This run uses the ASAP7 PDK with modified .lib files. The gates' delay, capacitance and power values were changed, so the results differ from those of the original ASAP7. The other PDK files (.lef, .gds, wire RC) are unchanged.

**src/rtl/rptr_empty_pkg.sv**
```systemverilog
// ============================================================================
// rptr_empty_pkg : shared FIFO pointer helpers (Gray/binary conversion, depth)
// Revision 1.0 : initial release
// ============================================================================
`default_nettype none

package rptr_empty_pkg;

    localparam int PTR_MAX_W = 16;

    typedef logic [PTR_MAX_W-1:0] ptr_word_t;

    function automatic int fifo_depth(input int addrsize);
        return 1 << addrsize;
    endfunction

    function automatic ptr_word_t width_mask(input int w);
        if (w >= PTR_MAX_W)
            return '1;
        return (ptr_word_t'(1) << w) - ptr_word_t'(1);
    endfunction

    function automatic ptr_word_t bin2gray(input ptr_word_t b, input int w);
        ptr_word_t bm;
        bm = b & width_mask(w);
        return (bm >> 1) ^ bm;
    endfunction

    // Prefix XOR via doubling shifts covers every width up to PTR_MAX_W.
    function automatic ptr_word_t gray2bin(input ptr_word_t g, input int w);
        ptr_word_t b;
        b = g & width_mask(w);
        b = b ^ (b >> 1);
        b = b ^ (b >> 2);
        b = b ^ (b >> 4);
        b = b ^ (b >> 8);
        return b & width_mask(w);
    endfunction

endpackage : rptr_empty_pkg

`default_nettype wire

```
**src/rtl/rptr_empty_if.sv**
```systemverilog
// ============================================================================
// rptr_empty_if : read-side pointer bus; almost-empty field with RPTR_ALMOST_EMPTY_EN
// Revision 1.0 : initial release
// ============================================================================
`default_nettype none

interface rptr_empty_if #(
    parameter int ADDRSIZE = 4
);
    logic                rinc;
    logic [ADDRSIZE:0]   rq2_wptr;
    logic [ADDRSIZE-1:0] raddr;
    logic [ADDRSIZE:0]   rptr;
    logic                rempty;
    logic [ADDRSIZE:0]   rlevel;
    logic                runderflow;
`ifdef RPTR_ALMOST_EMPTY_EN
    logic                ralmost_empty;

    modport master (
        output rinc, rq2_wptr,
        input  raddr, rptr, rempty, rlevel, runderflow, ralmost_empty
    );

    modport slave (
        input  rinc, rq2_wptr,
        output raddr, rptr, rempty, rlevel, runderflow, ralmost_empty
    );
`else
    modport master (
        output rinc, rq2_wptr,
        input  raddr, rptr, rempty, rlevel, runderflow
    );

    modport slave (
        input  rinc, rq2_wptr,
        output raddr, rptr, rempty, rlevel, runderflow
    );
`endif
endinterface : rptr_empty_if

`default_nettype wire

```
**src/rtl/rptr_empty_gray2bin_dec.sv**
```systemverilog
// ============================================================================
// gray2bin_dec : combinational Gray-to-binary decoder (XOR prefix per bit)
// Revision 1.0 : initial release
// ============================================================================
`default_nettype none

module gray2bin_dec #(
    parameter int W = 5
) (
    input  wire logic [W-1:0] gray,
    output logic      [W-1:0] bin
);

    genvar i;
    generate
        for (i = 0; i < W; i++) begin : g_bit
            assign bin[i] = ^gray[W-1:i];
        end
    endgenerate

endmodule : gray2bin_dec

`default_nettype wire

```
**src/rtl/rptr_empty.sv**
```systemverilog
// ============================================================================
// rptr_empty : read pointer, empty flag, fill level and underflow for async FIFO
// Optional almost-empty output when RPTR_ALMOST_EMPTY_EN is defined.
// Revision 1.0 : initial release
// ============================================================================
`default_nettype none

module rptr_empty
    import rptr_empty_pkg::*;
#(
    parameter int ADDRSIZE = 4,
    parameter int AE_LEVEL = 2
) (
    input wire logic   rclk,
    input wire logic   rrst_n,
    rptr_empty_if.slave bus
);

    localparam int PW = ADDRSIZE + 1;

    logic [ADDRSIZE:0] rbin;
    logic [ADDRSIZE:0] rgray;
    logic [ADDRSIZE:0] rbinnext;
    logic [ADDRSIZE:0] rgraynext;
    logic [ADDRSIZE:0] wbin_s;
    logic [ADDRSIZE:0] level_next;
    logic [ADDRSIZE:0] rlevel_reg;
    logic              rempty_reg;
    logic              runder_reg;
    logic              rd_en;

    assign rd_en      = bus.rinc & ~rempty_reg;
    assign rbinnext   = rbin + {{ADDRSIZE{1'b0}}, rd_en};
    assign rgraynext  = PW'(bin2gray(ptr_word_t'(rbinnext), PW));
    assign level_next = wbin_s - rbinnext;

    gray2bin_dec #(
        .W (PW)
    ) u_wdec (
        .gray (bus.rq2_wptr),
        .bin  (wbin_s)
    );

    // Empty compares the next Gray pointer so the final read flags empty on its own edge.
    always_ff @(posedge rclk or negedge rrst_n) begin
        if (!rrst_n) begin
            rbin       <= '0;
            rgray      <= '0;
            rempty_reg <= 1'b1;
            rlevel_reg <= '0;
            runder_reg <= 1'b0;
        end else begin
            rbin       <= rbinnext;
            rgray      <= rgraynext;
            rempty_reg <= (rgraynext == bus.rq2_wptr);
            rlevel_reg <= level_next;
            runder_reg <= bus.rinc & rempty_reg;
        end
    end

    assign bus.raddr      = rbin[ADDRSIZE-1:0];
    assign bus.rptr       = rgray;
    assign bus.rempty     = rempty_reg;
    assign bus.rlevel     = rlevel_reg;
    assign bus.runderflow = runder_reg;

`ifdef RPTR_ALMOST_EMPTY_EN
    localparam logic [ADDRSIZE:0] AE_THRESH = PW'(AE_LEVEL);

    logic rae_reg;

    always_ff @(posedge rclk or negedge rrst_n) begin
        if (!rrst_n)
            rae_reg <= 1'b1;
        else
            rae_reg <= (level_next <= AE_THRESH);
    end

    assign bus.ralmost_empty = rae_reg;
`else
    // AE_LEVEL has no effect without the almost-empty option.
    if (AE_LEVEL < 0) begin : g_ae_ignored
    end
`endif

endmodule : rptr_empty

`default_nettype wire
```
**src/flat_wrapper.sv**
```systemverilog
// flat-port wrapper written by rule: the top's interface ports become plain ports
module rptr_empty_flat import rptr_empty_pkg::*;
#(
    parameter int ADDRSIZE = 4,
    parameter int AE_LEVEL = 2
)
  (rclk, rrst_n, bus_rinc, bus_rq2_wptr, bus_raddr, bus_rptr, bus_rempty, bus_rlevel, bus_runderflow);
  rptr_empty_if #(.ADDRSIZE(ADDRSIZE)) bus_i ();
  input wire logic rclk;
  input wire logic rrst_n;
  input wire logic [$bits(bus_i.rinc)-1:0] bus_rinc;
  input wire logic [$bits(bus_i.rq2_wptr)-1:0] bus_rq2_wptr;
  output wire logic [$bits(bus_i.raddr)-1:0] bus_raddr;
  output wire logic [$bits(bus_i.rptr)-1:0] bus_rptr;
  output wire logic [$bits(bus_i.rempty)-1:0] bus_rempty;
  output wire logic [$bits(bus_i.rlevel)-1:0] bus_rlevel;
  output wire logic [$bits(bus_i.runderflow)-1:0] bus_runderflow;
  assign bus_i.rinc = bus_rinc;
  assign bus_i.rq2_wptr = bus_rq2_wptr;
  assign bus_raddr = bus_i.raddr;
  assign bus_rptr = bus_i.rptr;
  assign bus_rempty = bus_i.rempty;
  assign bus_rlevel = bus_i.rlevel;
  assign bus_runderflow = bus_i.runderflow;
  rptr_empty #(.ADDRSIZE(ADDRSIZE), .AE_LEVEL(AE_LEVEL)) u_core (.rclk(rclk), .rrst_n(rrst_n), .bus(bus_i));
endmodule
```
**config.mk**
```make
export PLATFORM = asap7
export DESIGN_NAME = rptr_empty_flat
export DESIGN_NICKNAME = d
export VERILOG_FILES = /design/src/rtl/rptr_empty_pkg.sv /design/src/rtl/rptr_empty_if.sv /design/src/rtl/rptr_empty_gray2bin_dec.sv /design/src/rtl/rptr_empty.sv /design/src/flat_wrapper.sv
export SDC_FILE = /design/constraint.sdc
export NUM_CORES = 1
export LEC_CHECK = 0
export ABC_AREA = 1
export BUFFER_PORTS_ARGS = -buffer_cell BUFx2_ASAP7_75t_R
export CORE_MARGIN = 1
export CORE_UTILIZATION = 50
export CORNER = TC
export DETAILED_ROUTE_END_ITERATION = 7
export GPL_TIMING_DRIVEN = 0
export PLACE_DENSITY = 0.86
export SYNTH_ARGS = -nofsm -noshare
export SYNTH_HDL_FRONTEND = slang
export SYNTH_SLANG_ARGS = --single-unit
export TC_NLDM_LIB_FILES = /design/modified/asap7sc7p5t_AO_RVT_TT_nldm_211120.lib /design/modified/asap7sc7p5t_INVBUF_RVT_TT_nldm_220122.lib /design/modified/asap7sc7p5t_OA_RVT_TT_nldm_211120.lib /design/modified/asap7sc7p5t_SIMPLE_RVT_TT_nldm_211120.lib /design/modified/asap7sc7p5t_SEQ_RVT_TT_nldm_220123.lib
export TNS_END_PERCENT = 50
```
**constraint.sdc**
```tcl
# times in ps, capacitances in fF
create_clock -name rclk -period 510 [get_ports rclk]
set_input_delay 76.5 -clock rclk [delete_from_list [all_inputs] [get_ports rclk]]
set_output_delay 76.5 -clock rclk [all_outputs]
set_load 5 [all_outputs]
```
**asap7_excerpts/config.mk**
```make
# Some lines of asap7/config.mk
# The design's config.mk overrides what is set with ?=.
export DONT_USE_CELLS          = *x1p*_ASAP7* *xp*_ASAP7*
export DONT_USE_CELLS          += SDF* ICG*
export PLACE_DENSITY ?= 0.60
export MIN_ROUTING_LAYER       ?= M2
export MIN_CLK_ROUTING_LAYER   ?= M4
export MAX_ROUTING_LAYER       ?= M7
```
**asap7_excerpts/tech.lef**
```lef
# Some lines of asap7/lef/asap7_tech_1x_201209.lef
LAYER M2
  TYPE ROUTING ;
  DIRECTION HORIZONTAL ;
  WIDTH 0.018 ;
  PITCH 0.045 0.036 ;
END M2
LAYER M3
  TYPE ROUTING ;
  DIRECTION VERTICAL ;
  PITCH 0.036 ;
  WIDTH 0.018 ;
END M3
LAYER M4
  TYPE ROUTING ;
  DIRECTION HORIZONTAL ;
  PITCH 0.048 ;
  WIDTH 0.024 ;
END M4
LAYER M5
  TYPE ROUTING ;
  DIRECTION VERTICAL ;
  PITCH 0.048 ;
  WIDTH 0.024 ;
END M5
LAYER M6
  TYPE ROUTING ;
  DIRECTION HORIZONTAL ;
  PITCH 0.064 ;
  WIDTH 0.032 ;
END M6
LAYER M7
  TYPE ROUTING ;
  DIRECTION VERTICAL ;
  PITCH 0.064 ;
  WIDTH 0.032 ;
  TYPE ROUTING ;
  DIRECTION VERTICAL ;
END M7
# Some lines of asap7/lef/asap7sc7p5t_28_R_1x_220121a.lef
SITE asap7sc7p5t
  CLASS CORE ;
  SIZE 0.054 BY 0.270 ;
END asap7sc7p5t
```
**asap7_excerpts/setRC.tcl**
```tcl
# Some lines of asap7/setRC.tcl
# Resistance in kohm and capacitance in fF, per um of wire. Final timing uses extracted values instead.
set_layer_rc -layer M2 -resistance 4.62311E-02 -capacitance 1.84542E-01
set_layer_rc -layer M3 -resistance 3.63251E-02 -capacitance 1.53955E-01
set_layer_rc -layer M4 -resistance 2.03083E-02 -capacitance 1.89434E-01
set_layer_rc -layer M5 -resistance 1.93005E-02 -capacitance 1.71593E-01
set_layer_rc -layer M6 -resistance 1.18619E-02 -capacitance 1.76146E-01
set_layer_rc -layer M7 -resistance 1.25311E-02 -capacitance 1.47030E-01
set_wire_rc -signal -resistance 3.23151E-02 -capacitance 1.73323E-01
set_wire_rc -clock -resistance 5.13971E-02 -capacitance 1.44549E-01
```
**asap7_excerpts/modified/cells.lib**
```liberty
/* Modified .lib (not the original ASAP7 values) */
/* Excerpt of the modified library that the flow read. Cells: for some kinds of gate, the type with
   the most total area after synthesis (run 1). It also covers part of the worst setup path after
   layout (run 1). Some of that path's arcs have their delay table, with only the index points near
   the path's slews and loads. Where several tables fit an arc's edges, the slowest sets its delay;
   tables that set no delay on this path are left out. The other tables are samples, cut to their
   first index points. All files have the units and conditions of the first. Everything else is left
   out. */
/* /design/modified/asap7sc7p5t_INVBUF_RVT_TT_nldm_220122.lib (modified) */
library (asap7sc7p5t_INVBUF_RVT_TT_nldm_211120) {
  delay_model : table_lookup;
  capacitive_load_unit (1,ff);
  leakage_power_unit : "1pW";
  time_unit : "1ps";
  voltage_unit : "1V";
  input_threshold_pct_fall : 50;
  input_threshold_pct_rise : 50;
  nom_voltage : 0.7;
  output_threshold_pct_fall : 50;
  output_threshold_pct_rise : 50;
  slew_lower_threshold_pct_fall : 10;
  slew_lower_threshold_pct_rise : 10;
  slew_upper_threshold_pct_fall : 90;
  slew_upper_threshold_pct_rise : 90;
  lu_table_template (delay_template_7x7_x1) {
    variable_1 : input_net_transition;
    variable_2 : total_output_net_capacitance;
  }
  power_lut_template (power_template_7x7_x1) {
    variable_1 : input_transition_time;
    variable_2 : total_output_net_capacitance;
  }
  cell (INVx1_ASAP7_75t_R) {
    area : 0.04374;
    leakage_power () {
      value : 60.3674;
    }
    pin (Y) {
      direction : output;
      function : "!A";
      timing () {
        related_pin : "A";
        timing_sense : negative_unate;
        timing_type : combinational;
        cell_rise (delay_template_7x7_x1) {
          index_1 ("20, 40");
          index_2 ("1.44, 2.88, 5.76");
          values ( \
            "23.9717, 33.2284, 50.9583", \
            "32.4968, 44.3307, 62.7402" \
          );
        }
      }
      internal_power () {
        related_pin : "A";
        rise_power (power_template_7x7_x1) {
          index_1 ("5, 10, 20");
          index_2 ("0.72, 1.44, 2.88");
          values ( \
            "0.130086, 0.13349, 0.135789", \
            "0.124374, 0.127585, 0.128568", \
            "0.122371, 0.1244, 0.128435" \
          );
        }
      }
    }
    pin (A) {
      direction : input;
      capacitance : 0.526939;
    }
  }
}
/* /design/modified/asap7sc7p5t_OA_RVT_TT_nldm_211120.lib (modified) */
library (asap7sc7p5t_OA_RVT_TT_nldm_211120) {
  lu_table_template (delay_template_7x7_x1) {
    variable_1 : input_net_transition;
    variable_2 : total_output_net_capacitance;
  }
  cell (OAI21x1_ASAP7_75t_R) {
    area : 0.11664;
    leakage_power () {
      value : 109.266;
    }
    pin (Y) {
      direction : output;
      function : "(!A1 * !A2) + (!B)";
      timing () {
        related_pin : "A1";
        timing_sense : negative_unate;
        timing_type : combinational;
        cell_rise (delay_template_7x7_x1) {
          index_1 ("5, 10");
          index_2 ("0.72, 1.44, 2.88");
          values ( \
            "13.0178, 16.6086, 23.7349", \
            "14.9292, 18.556, 25.7273" \
          );
        }
      }
    }
    pin (A1) {
      direction : input;
      capacitance : 1.00116;
    }
    pin (A2) {
      direction : input;
      capacitance : 0.857247;
    }
    pin (B) {
      direction : input;
      capacitance : 1.12562;
    }
  }
}
/* /design/modified/asap7sc7p5t_SIMPLE_RVT_TT_nldm_211120.lib (modified) */
library (asap7sc7p5t_SIMPLE_RVT_TT_nldm_211120) {
  lu_table_template (delay_template_7x7_x1) {
    variable_1 : input_net_transition;
    variable_2 : total_output_net_capacitance;
  }
  power_lut_template (power_template_7x7_x1) {
    variable_1 : input_transition_time;
    variable_2 : total_output_net_capacitance;
  }
  cell (AND2x2_ASAP7_75t_R) {
    area : 0.08748;
    leakage_power () {
      value : 109.344;
    }
    pin (Y) {
      direction : output;
      function : "(A * B)";
      timing () {
        related_pin : "A";
        timing_sense : positive_unate;
        timing_type : combinational;
        cell_rise (delay_template_7x7_x1) {
          index_1 ("5, 10, 20");
          index_2 ("1.44, 2.88, 5.76");
          values ( \
            "21.5838, 25.5638, 32.4787", \
            "22.9292, 26.8972, 33.8388", \
            "25.4934, 29.4546, 36.3784" \
          );
        }
      }
    }
    pin (A) {
      direction : input;
      capacitance : 0.45916;
    }
    pin (B) {
      direction : input;
      capacitance : 0.500006;
    }
  }
  cell (FAx1_ASAP7_75t_R) {
    area : 0.20412;
    leakage_power () {
      value : 216.433;
    }
    pin (CON) {
      direction : output;
      function : "(!A * !B) + (!A * !CI) + (!B * !CI)";
      timing () {
        related_pin : "CI";
        timing_sense : negative_unate;
        timing_type : combinational;
        when : "(!A * B)";
        cell_rise (delay_template_7x7_x1) {
          index_1 ("80, 160");
          index_2 ("1.44, 2.88");
          values ( \
            "67.1905, 86.7223", \
            "88.6366, 114.78" \
          );
        }
      }
    }
    pin (SN) {
      direction : output;
      function : "(A * B * !CI) + (A * !B * CI) + (!A * B * CI) + (!A * !B * !CI)";
    }
    pin (A) {
      direction : input;
      capacitance : 1.58946;
    }
    pin (B) {
      direction : input;
      capacitance : 1.73714;
    }
    pin (CI) {
      direction : input;
      capacitance : 1.30018;
    }
  }
  cell (NAND2x1_ASAP7_75t_R) {
    area : 0.08748;
    leakage_power () {
      value : 60.2154;
    }
    pin (Y) {
      direction : output;
      function : "(!A) + (!B)";
      internal_power () {
        related_pin : "B";
        rise_power (power_template_7x7_x1) {
          index_1 ("5, 10");
          index_2 ("0.72, 1.44, 2.88");
          values ( \
            "0.269514, 0.280235, 0.288918", \
            "0.258911, 0.267311, 0.277027" \
          );
        }
      }
    }
    pin (A) {
      direction : input;
      capacitance : 0.930772;
    }
    pin (B) {
      direction : input;
      capacitance : 0.930911;
    }
  }
  cell (NAND3x1_ASAP7_75t_R) {
    area : 0.16038;
    pin (Y) {
      direction : output;
      function : "(!A) + (!B) + (!C)";
      timing () {
        related_pin : "C";
        timing_sense : negative_unate;
        timing_type : combinational;
        cell_rise (delay_template_7x7_x1) {
          index_1 ("20, 40, 80");
          index_2 ("2.88, 5.76");
          values ( \
            "29.775, 41.9034", \
            "37.5993, 49.7838", \
            "51.5571, 65.5714" \
          );
        }
      }
    }
    pin (A) {
      direction : input;
      capacitance : 1.21597;
    }
    pin (B) {
      direction : input;
      capacitance : 1.18471;
    }
    pin (C) {
      direction : input;
      capacitance : 1.13552;
    }
  }
  cell (NOR2x1_ASAP7_75t_R) {
    area : 0.08748;
    leakage_power () {
      value : 60.7265;
    }
    pin (Y) {
      direction : output;
      function : "(!A * !B)";
      timing () {
        related_pin : "B";
        timing_sense : negative_unate;
        timing_type : combinational;
        cell_fall (delay_template_7x7_x1) {
          index_1 ("10, 20, 40");
          index_2 ("0.72, 1.44, 2.88");
          values ( \
            "9.33272, 11.888, 16.9381", \
            "12.0326, 15.2791, 20.463", \
            "15.7366, 20.1616, 26.9904" \
          );
        }
      }
    }
    pin (A) {
      direction : input;
      capacitance : 1.16158;
    }
    pin (B) {
      direction : input;
      capacitance : 1.17993;
    }
  }
  cell (TIEHIx1_ASAP7_75t_R) {
    area : 0.04374;
    leakage_power () {
      value : 0.806686;
    }
    pin (H) {
      direction : output;
      function : "1";
    }
  }
  cell (XNOR2x1_ASAP7_75t_R) {
    area : 0.17496;
    pin (Y) {
      direction : output;
      function : "(A * B) + (!A * !B)";
      timing () {
        related_pin : "A";
        timing_sense : positive_unate;
        timing_type : combinational;
        when : "B";
        cell_rise (delay_template_7x7_x1) {
          index_1 ("40, 80, 160");
          index_2 ("0.72, 1.44");
          values ( \
            "46.2522, 49.7978", \
            "57.8711, 61.3521", \
            "73.3711, 77.1555" \
          );
        }
      }
    }
    pin (A) {
      direction : input;
      capacitance : 1.80828;
    }
    pin (B) {
      direction : input;
      capacitance : 1.80446;
    }
  }
  cell (XOR2x1_ASAP7_75t_R) {
    area : 0.17496;
    leakage_power () {
      value : 190.298;
    }
    pin (Y) {
      direction : output;
      function : "(A * !B) + (!A * B)";
    }
    pin (A) {
      direction : input;
      capacitance : 1.80761;
    }
    pin (B) {
      direction : input;
      capacitance : 1.81187;
    }
  }
}
/* /design/modified/asap7sc7p5t_SEQ_RVT_TT_nldm_220123.lib (modified) */
library (asap7sc7p5t_SEQ_RVT_TT_nldm_220123) {
  lu_table_template (delay_template_7x7) {
    variable_1 : input_net_transition;
    variable_2 : total_output_net_capacitance;
  }
  power_lut_template (passive_power_template_7x1) {
    variable_1 : input_transition_time;
  }
  cell (DFFASRHQNx1_ASAP7_75t_R) {
    area : 0.37908;
    leakage_power () {
      value : 161.591;
    }
    pin (QN) {
      direction : output;
      function : "IQN";
      timing () {
        related_pin : "CLK";
        timing_sense : non_unate;
        timing_type : rising_edge;
        cell_fall (delay_template_7x7) {
          index_1 ("20, 40");
          index_2 ("1.44, 2.88");
          values ( \
            "80.9176, 92.5519", \
            "88.1688, 99.8066" \
          );
        }
      }
    }
    pin (CLK) {
      direction : input;
      capacitance : 0.546221;
      internal_power () {
        when : "(!D * !RESETN * !SETN * !QN)";
        rise_power (passive_power_template_7x1) {
          index_1 ("5, 10, 20");
          values ( \
            "0.37382, 0.369751, 0.362919" \
          );
        }
      }
    }
    pin (D) {
      direction : input;
      capacitance : 0.662781;
    }
    pin (RESETN) {
      direction : input;
      capacitance : 0.872952;
    }
    pin (SETN) {
      direction : input;
      capacitance : 1.27375;
    }
    ff (IQN,IQNN) {
      clear : "!SETN";
      clocked_on : "CLK";
      next_state : "!D";
      preset : "!RESETN";
    }
  }
}
```
Results with the modified .lib:
* Use of the excerpt's cells after synthesis (run 1)
** Instances and area
- DFFASRHQNx1 :: count 16, area of all instances 6.065 um^2
- NAND2x1 :: count 36, area of all instances 3.149 um^2
- NAND3x1 :: count 9, area of all instances 1.443 um^2
- INVx1 :: count 26, area of all instances 1.137 um^2
- OAI21x1 :: count 4, area of all instances 0.467 um^2
- NOR2x1 :: count 5, area of all instances 0.437 um^2
- FAx1 :: count 2, area of all instances 0.408 um^2
- AND2x2 :: count 4, area of all instances 0.350 um^2
- XOR2x1 :: count 2, area of all instances 0.350 um^2
- XNOR2x1 :: count 1, area of all instances 0.175 um^2
- TIEHIx1 :: count 1, area of all instances 0.044 um^2
- types not in the excerpt (8) :: count 29, area of all instances 3.630 um^2
- all cells :: count 135, area of all instances 17.656 um^2

* Cell delays on the worst setup path of the routed design (run 1)
Loads are pin plus wire capacitance. Wire resistance can move a delay away from a plain table lookup.
** Launch
- Path type :: register to register
- Launch clock arrival :: 46.8 ps
** Arcs
- DFFASRHQNx1 :: timing arc CLK->QN, edges rise->fall, input wire delay 0.0 ps, input slew 32.3 ps, output load 2.64 fF, cell delay 94.9 ps, output arrival 141.8 ps
- NAND2x2 :: timing arc B->Y, edges fall->rise, input wire delay 0.3 ps, input slew 47.2 ps, output load 5.65 fF, cell delay 32.8 ps, output arrival 174.9 ps
- NAND2x1 :: timing arc B->Y, edges rise->fall, input wire delay 0.3 ps, input slew 38.4 ps, output load 1.67 fF, cell delay 18.2 ps, output arrival 193.4 ps
- INVx1 :: timing arc A->Y, edges fall->rise, input wire delay 0.1 ps, input slew 25.3 ps, output load 2.16 fF, cell delay 31.1 ps, output arrival 224.7 ps
- NOR2x1 :: timing arc B->Y, edges rise->fall, input wire delay 0.1 ps, input slew 39.5 ps, output load 2.18 fF, cell delay 23.3 ps, output arrival 248.2 ps
- NAND3x1 :: timing arc C->Y, edges fall->rise, input wire delay 0.4 ps, input slew 31.7 ps, output load 3.41 fF, cell delay 36.5 ps, output arrival 285.1 ps
- FAx1 :: timing arc CI->CON, edges rise->fall, input wire delay 0.3 ps, input slew 46.6 ps, output load 3.35 fF, cell delay 61.6 ps, output arrival 347.0 ps
- FAx1 :: timing arc CI->CON, edges fall->rise, input wire delay 0.6 ps, input slew 83.9 ps, output load 1.83 fF, cell delay 73.6 ps, output arrival 421.1 ps
- XNOR2x1 :: timing arc A->Y, edges rise->rise, input wire delay 0.1 ps, input slew 94.5 ps, output load 0.74 fF, cell delay 60.8 ps, output arrival 482.0 ps
** At the end point
- Arrival :: 482.0 ps
- Required time :: 534.2 ps
- Slack :: 52.1 ps

Results with the modified .lib:
==> results by group, run 1 <==
Logic synthesis
  – Unique masters post-synth: 19
  – Most common library cells after synthesis: 36 x NAND2x1, 26 x INVx1, 16 x DFFASRHQNx1, 13 x NAND2x2, 9 x NAND3x1
  – Sequential-to-total area share from yosys stat: 34.4%
  – Synth Instances: 135
  – Post-synth top area cell: DFFASRHQNx1
  – Synth warn: 1
  – Post-synth top flop: DFFASRHQNx1
  – Async S/R FF share, synth: 100%
  – Top cells by area, synth: DFFASRHQNx1 34%, NAND2x1 18%, NAND2x2 11%
  – Count leader, synth: NAND2x1
  – Synth top area share: 34.4%
  – Syn Std Cell Area: 17.7 um^2
  – FF+latch count, synth: 16
  – Average size of a mapped cell: roughly 0.13 um^2

Finish
  – Diodes inserted: 0
  – Nets: about 190
  – Layout area overhead: 22.1%
  – Share of cells above drive strength 1: 33.9%
  – Fin util: 64.6%

Timing
  – Rel. slew slack: 64.7%
  – Tcrit/Tclk final: 89.8%
  – Fin Setup TNS: 0 ps
  – Fmax: 2.18 GHz
  – Crit path time final: around 460 ps
  – Slew @ Worst Pin: between 100 and 150 ps
  – Hold Fails Final Rpt: 0
  – Final setup viols: 0
  – Worst clock skew: 4.26 ps
  – RSZ-0062 raised after global routing: false
  – Max-slew violations: 0

Die
  – Num rows: 21
  – Core ar.: 33.4 um^2
  – Die H: 7.94 um
  – Full die area: approximately 63 um^2
  – Chip width: 7.94 um
  – Initial Util: 52.9%
  – IO Count: 24

Setup path
  – Worst path top cell family by delay: adder cells
  – Slowest cell on the critical path: DFFASRHQNx1
  – Critical Path RT: around 530 ps
  – Cell count along the critical path: 8
  – Slowest Stage Delay on Critical Path: 95 ps
  – CP max FO: 4
  – Worst Path Arrival: 482 ps
  – Element type at the critical path end: register
  – CP dominant cell by count: FAx1
  – R2r worst-path depth: 8
  – Critical path type: reg -> reg
  – Worst Path Buf+Inv: 1
  – Startpoint class of the critical path: register
  – Critical path cell sequence: NAND2x2, NAND2x1, INVx1, NOR2x1, NAND3x1, FAx1, FAx1, XNOR2x1

Drt
  – Wirelength per Cell: 1.19 um
  – M3 WL: 141 um
  – Antenna viol nets, final: 0
  – Violation count after the first detailed-routing iteration: 11
  – Routed wire length: around 260 um
  – DRT Pass-1 Iters: 2
  – # DRC: 0
  – WL M2: slightly above 80 um
  – WL M4: 23 um
  – DR vias/cell: a little under 5
  – Vias after detailed routing: 1,054

Placement
  – Routability congestion estimate: 0.464
  – Dpl hpwl: 237 um
  – IO buf count: 23

Power and ir drop
  – Power Density: 14,600 nW/um^2
  – P_leak: 0.00940 uW
  – VDD IR max: 0.00953 V

CTS
  – CTS Root Cell: BUFx2
  – Htree depth: 1
  – Postcts setup bufs: 0
  – CTS tree: built
  – Latest clock arrival within the worst-skew pair: 48 ps
  – CTS Hold Bufs: 0
  – Clk buf depth: 2
  – Clk slew on worst S/H paths: 34 ps
  – CTS resizes: 0
  – CTS Buf Count: 3
  – Clock sink count: 16

Run status
  – Status: finished, final reports clean

GRT
  – Grt ovf: 0
  – Tot GR Track Use: 6.09%
  – Number of global-route vias before repair: 1,160
  – First-pass GRT wire length: 470 um
  – Largest net degree at the start of global routing: 17

Run
  – Max Cap Violations: 0

Hold path
  – Hold WC Path Type: in -> async
-- through the flow --
step	hold WS, ps	setup WS [ps]	cells	power (uW)	area [um^2]
3_5_place_dp	84.0	-1.26	215	295	21.2
6_report	22.7	52.1	219	315	21.5
3_3_place_gp	83.4	7.10	215	291	21.2
5_1_grt	21.9	29.9	219	327	21.5
2_1_floorplan	42.4	63.0	150	261	18.3
4_1_cts	22.8	47.6	219	318	21.5
-- cell type report --
class / count / area (um^2)
Tap cell: 42 / 1.22
Multi-Input combinational cell: 83 / 9.84
Fill cell: 202 / 11.8
Clock buffer: 4 / 0.335
Inverter: 35 / 1.71
Tie cell: 16 / 0.700
Sequential cell: 16 / 6.07
Timing Repair Buffer: 23 / 1.68
-- worst reg2reg max path, delay by kind of cell, from the launching register on --
kind,cells,stage delay (ps)
xor gates and xnor gates,1,61
and+or+nand+nor,4,112
buffers and inverters,1,31
adders and majority gates,2,136
DFF,1,95
-- cell families after synthesis --
group / Yosys count / share of synthesized area (%)
and+or+nand+nor: 70 / 44.5
buffers and inverters: 35 / 9.66
DFF: 16 / 34.4
xor gates and xnor gates: 6 / 5.70
AOI/OAI and AO/OA: 5 / 3.22
adders and majority gates: 2 / 2.31
other: 1 / 0.248
-- per-layer routing --
layer	GRT usage [%]	up-vias	share of wire, %
M6	0	0	0
M2	11.0	558	32
M3	13.7	41	54
M1	-	442	-
M4	2.55	13	8.8
M5	2.43	0	4.6
M7	0	-	0
-- final timing paths --
kind / to / startpoint / slack [ps]
min in group rclk: u_core.bus.runderflow / bus_rinc / 45
worst max register to register: u_core.bus.rlevel[3] / u_core.bus.rempty / 52
worst min register to register: u_core.rbin[4] / u_core.rbin[4] / 102
worst max-delay path: u_core.bus.rlevel[3] / u_core.bus.rempty / 52
worst min-delay path: u_core.bus.rptr[0] / rrst_n / 23
max in group asynchronous: u_core.bus.rempty / rrst_n / 427
-- where the power goes --
part / total, uW / switching (uW) / internal, uW
combinational: 193 / 118 / 75.1
sequential: 97.7 / 12.5 / 85.2
clock: 24.4 / 13.4 / 11.0
total: 315 / 144 / 171
-- placed cells by master, fill, tap and decap left out --
cell | Yosys | layout
BUFx4f | 0 | 1
BUFx2 | 0 | 26
XNOR2x1 | 1 | 1
OAI21x1 | 4 | 4
NOR2x2 | 2 | 2
INVx2 | 8 | 8
XNOR2x2 | 2 | 2
NAND2x1 | 36 | 36
OA21x2 | 1 | 1
NAND2x2 | 13 | 13
NAND3x2 | 1 | 1
NOR2x1 | 5 | 5
TIEHIx1 | 1 | 16
XOR2x1 | 2 | 2
XOR2x2 | 1 | 1
AND2x2 | 4 | 4
NAND3x1 | 9 | 9
INVx1 | 26 | 26
FAx1 | 2 | 2
DFFASRHQNx1 | 16 | 16
INVx5 | 1 | 1
(Power assumes the default switching activity.)
==> run 2, diff against run 1 <==
- ABC_AREA: 1 -> not set
- PLACE_DENSITY: 0.86 -> 0.88
Results with the modified .lib:
==> results by group, run 2 <==
Run status
  – Status: finished with violations
  – Failing checks: setup timing

Finish
  – Layout area overhead: 33.7%
  – Diodes inserted: 0
  – Nets: 143
  – Final-layout fill cell count: 121
  – Most frequent cells in the layout: 24 x BUFx2, 23 x INVx1, 16 x DFFASRHQNx1, 16 x TIEHIx1, 12 x XNOR2x2
  – Share of cells above drive strength 1: between 40% and 50%
  – Design Area, Final: 17.6 um^2
  – FF/Latch Area: 6.07 um^2
  – Commonest non-fill, non-tap cell in the layout: BUFx2
  – Fin util: a little under three quarters
  – Multi-input gate area: around 6 um^2

Logic synthesis
  – Top cells by area, synth: DFFASRHQNx1 46%, XNOR2x2 15%, INVx1 7.6%
  – Most common library cells after synthesis: 23 x INVx1, 16 x DFFASRHQNx1, 12 x XNOR2x2, 5 x XOR2x2
  – Synth Instances: 86
  – Synth top area share: 46.0%
  – Average size of a mapped cell: 0.153 um^2
  – FF+latch count, synth: 16
  – XOR/XNOR Fraction of Synth Area: 23.3%
  – Syn Std Cell Area: 13.2 um^2
  – Sequential-to-total area share from yosys stat: 46.0%
  – Post-synth top area cell: DFFASRHQNx1
  – Post-synth top flop: DFFASRHQNx1
  – Unique masters post-synth: 22
  – Adder-Cell Fraction of Synth Area: 3.09%
  – Async S/R FF share, synth: 100%
  – Simple-gate area share of the yosys netlist: 12.0%
  – Count leader, synth: INVx1
  – Synth warn: 1
  – Compound-Gate Fraction of Synth Area: under 10%
  – Main combinational cell family by area after synthesis: XOR/XNOR gates

Timing
  – Slew @ Worst Pin: between 80 and 90 ps
  – RSZ-0062 raised after global routing: true
  – Worst Slack Setup Final: -57.9 ps
  – Fmax: 1.76 GHz
  – Hold Fails Final Rpt: 0
  – Fin Setup TNS: -75.7 ps
  – Hold WS: 19.3 ps
  – Rel. slew slack: 74.0%
  – Crit path time final: 568 ps
  – Final setup viols: 2
  – Worst clock skew: 3.93 ps
  – Max-slew violations: 0
  – Tcrit/Tclk final: 111%

Drt
  – DR vias/cell: 4.92
  – WL M4: 25 um
  – WL M2: ~71 um
  – # DRC: 0
  – Routed wire length: around 210 um
  – Violation count after the first detailed-routing iteration: 15
  – Wirelength per Cell: 1.25 um
  – Uppermost layer routed: M5
  – DRT Pass-1 Iters: 2
  – Vias after detailed routing: 827
  – Antenna viol nets, final: 0
  – M3 WL: 100 um

Placement
  – Routability congestion estimate: 0.462
  – Placed instance area: 16.6 um^2
  – IO buf count: 23
  – Dpl hpwl: 162 um

Power and ir drop
  – P_leak: 0.00861 uW
  – Power Density: 17,800 nW/um^2
  – Pwr Total: 314 uW
  – VDD IR max: 0.00638 V

CTS
  – CTS Buf Count: 3
  – Clk slew on worst S/H paths: 32 ps
  – CTS Root Cell: BUFx2
  – Clock sink count: 16
  – Htree depth: 1
  – CTS tree: built
  – Latest clock arrival within the worst-skew pair: 48 ps
  – Clk buf depth: 2
  – CTS Hold Bufs: 0

Die
  – Num rows: 18
  – Die H: 7.14 um
  – Full die area: 50.9 um^2
  – Initial Util: 53.5%
  – Chip width: 7.14 um
  – IO Count: 24
  – Core ar.: roughly 25 um^2

Setup path
  – FF-to-FF setup slack: -18 ps
  – Element type at the critical path end: register
  – Startpoint class of the critical path: input port
  – RR Endpoint: u_core.bus.rlevel[4]
  – Critical path type: in -> reg
  – Worst R2R Start: u_core.bus.rempty
  – CP max FO: 4
  – R2r worst-path depth: 9
  – Worst Path Arrival: slightly below 600 ps
  – Critical Path RT: ~540 ps

GRT
  – Number of global-route vias before repair: 823
  – First-pass GRT wire length: 361 um
  – Tot GR Track Use: approximately 5.8%
  – Largest net degree at the start of global routing: 17
  – Grt ovf: 0

Hold path
  – Hold WC Path Type: in -> async

Run
  – Max Cap Violations: 0
-- run 2: cell count changes after synthesis, sizes merged, moves of 3 or more --
cell	previous run	this run
INV	35	24
NAND2	49	1
NOR2	7	3
AND3	0	3
OAI21	4	0
NAND3	10	0
OR2	0	3
XNOR2	3	14
-- run 2: area by class of cell --
class	instances	share of cell area (%)
multi-input cells	45	34.1
tie cells	16	3.97
well taps	36	5.95
clock buffers	4	1.90
flip-flops and latches	16	34.4
repair buffers	27	13.6
inverters	24	6.03
-- run 2: repair_timing --
action,in CTS,in global routing
pin swaps,8,7
setup buffers,3,1
resized for setup,8,0
setup endpoints to repair,2,2
-- run 2: kinds of logic (layout without fill, tap and decap cells) --
kind of cell | count (synthesis) | after routing
other | 1 | 16
AOI/OAI and AO/OA | 7 | 7
and+or+nand+nor | 17 | 17
adders and majority gates | 2 | 2
buffers and inverters | 24 | 55
xor gates and xnor gates | 19 | 19
DFF | 16 | 16
-- run 2: report_power, final --
part | internal, uW | total (uW) | switching, uW
logic | 94.2 | 188 | 94.2
registers | 91.6 | 102 | 9.97
clock network | 11.0 | 24.3 | 13.3
-- run 2: worst max-delay path, stage by stage --
cell and delay (ps):
BUFx12f 14, XOR2x2 49, XNOR2x1 45, XOR2x2 67, XOR2x2 49, OR2x2 40
FAx1 41, INVx1 34, OR5x1 67, OA211x2 52, XOR2x2 56
-- run 2: per-layer routing --
layer / up-vias / global-route usage, %
M2: 443 / 11.7
M3: 47 / 11.5
M1: 322 / -
M5: 0 / 3.38
M6: 0 / 0
M4: 15 / 2.15
M7: - / 0
-- run 2: worst max path at each step --
stage	end	cells after the start	slack [ps]	start
finish	u_core.bus.rlevel[4]	11	-58	bus_rq2_wptr[4]
global route	u_core.bus.rlevel[4]	11	-70	bus_rq2_wptr[4]
detailed placement	u_core.bus.rlevel[4]	11	-153	bus_rq2_wptr[4]
CTS	u_core.bus.rlevel[4]	11	-82	bus_rq2_wptr[4]
global placement	u_core.bus.rlevel[4]	11	-150	bus_rq2_wptr[3]
floorplan	u_core.bus.rlevel[4]	10	-104	bus_rq2_wptr[3]
-- run 2: through the flow --
step,setup slack [ps],instances
floorplan,-104,101
global placement,-150,160
detailed placement,-153,160
CTS,-81.6,167
global route,-70.3,168
finish,-57.9,168
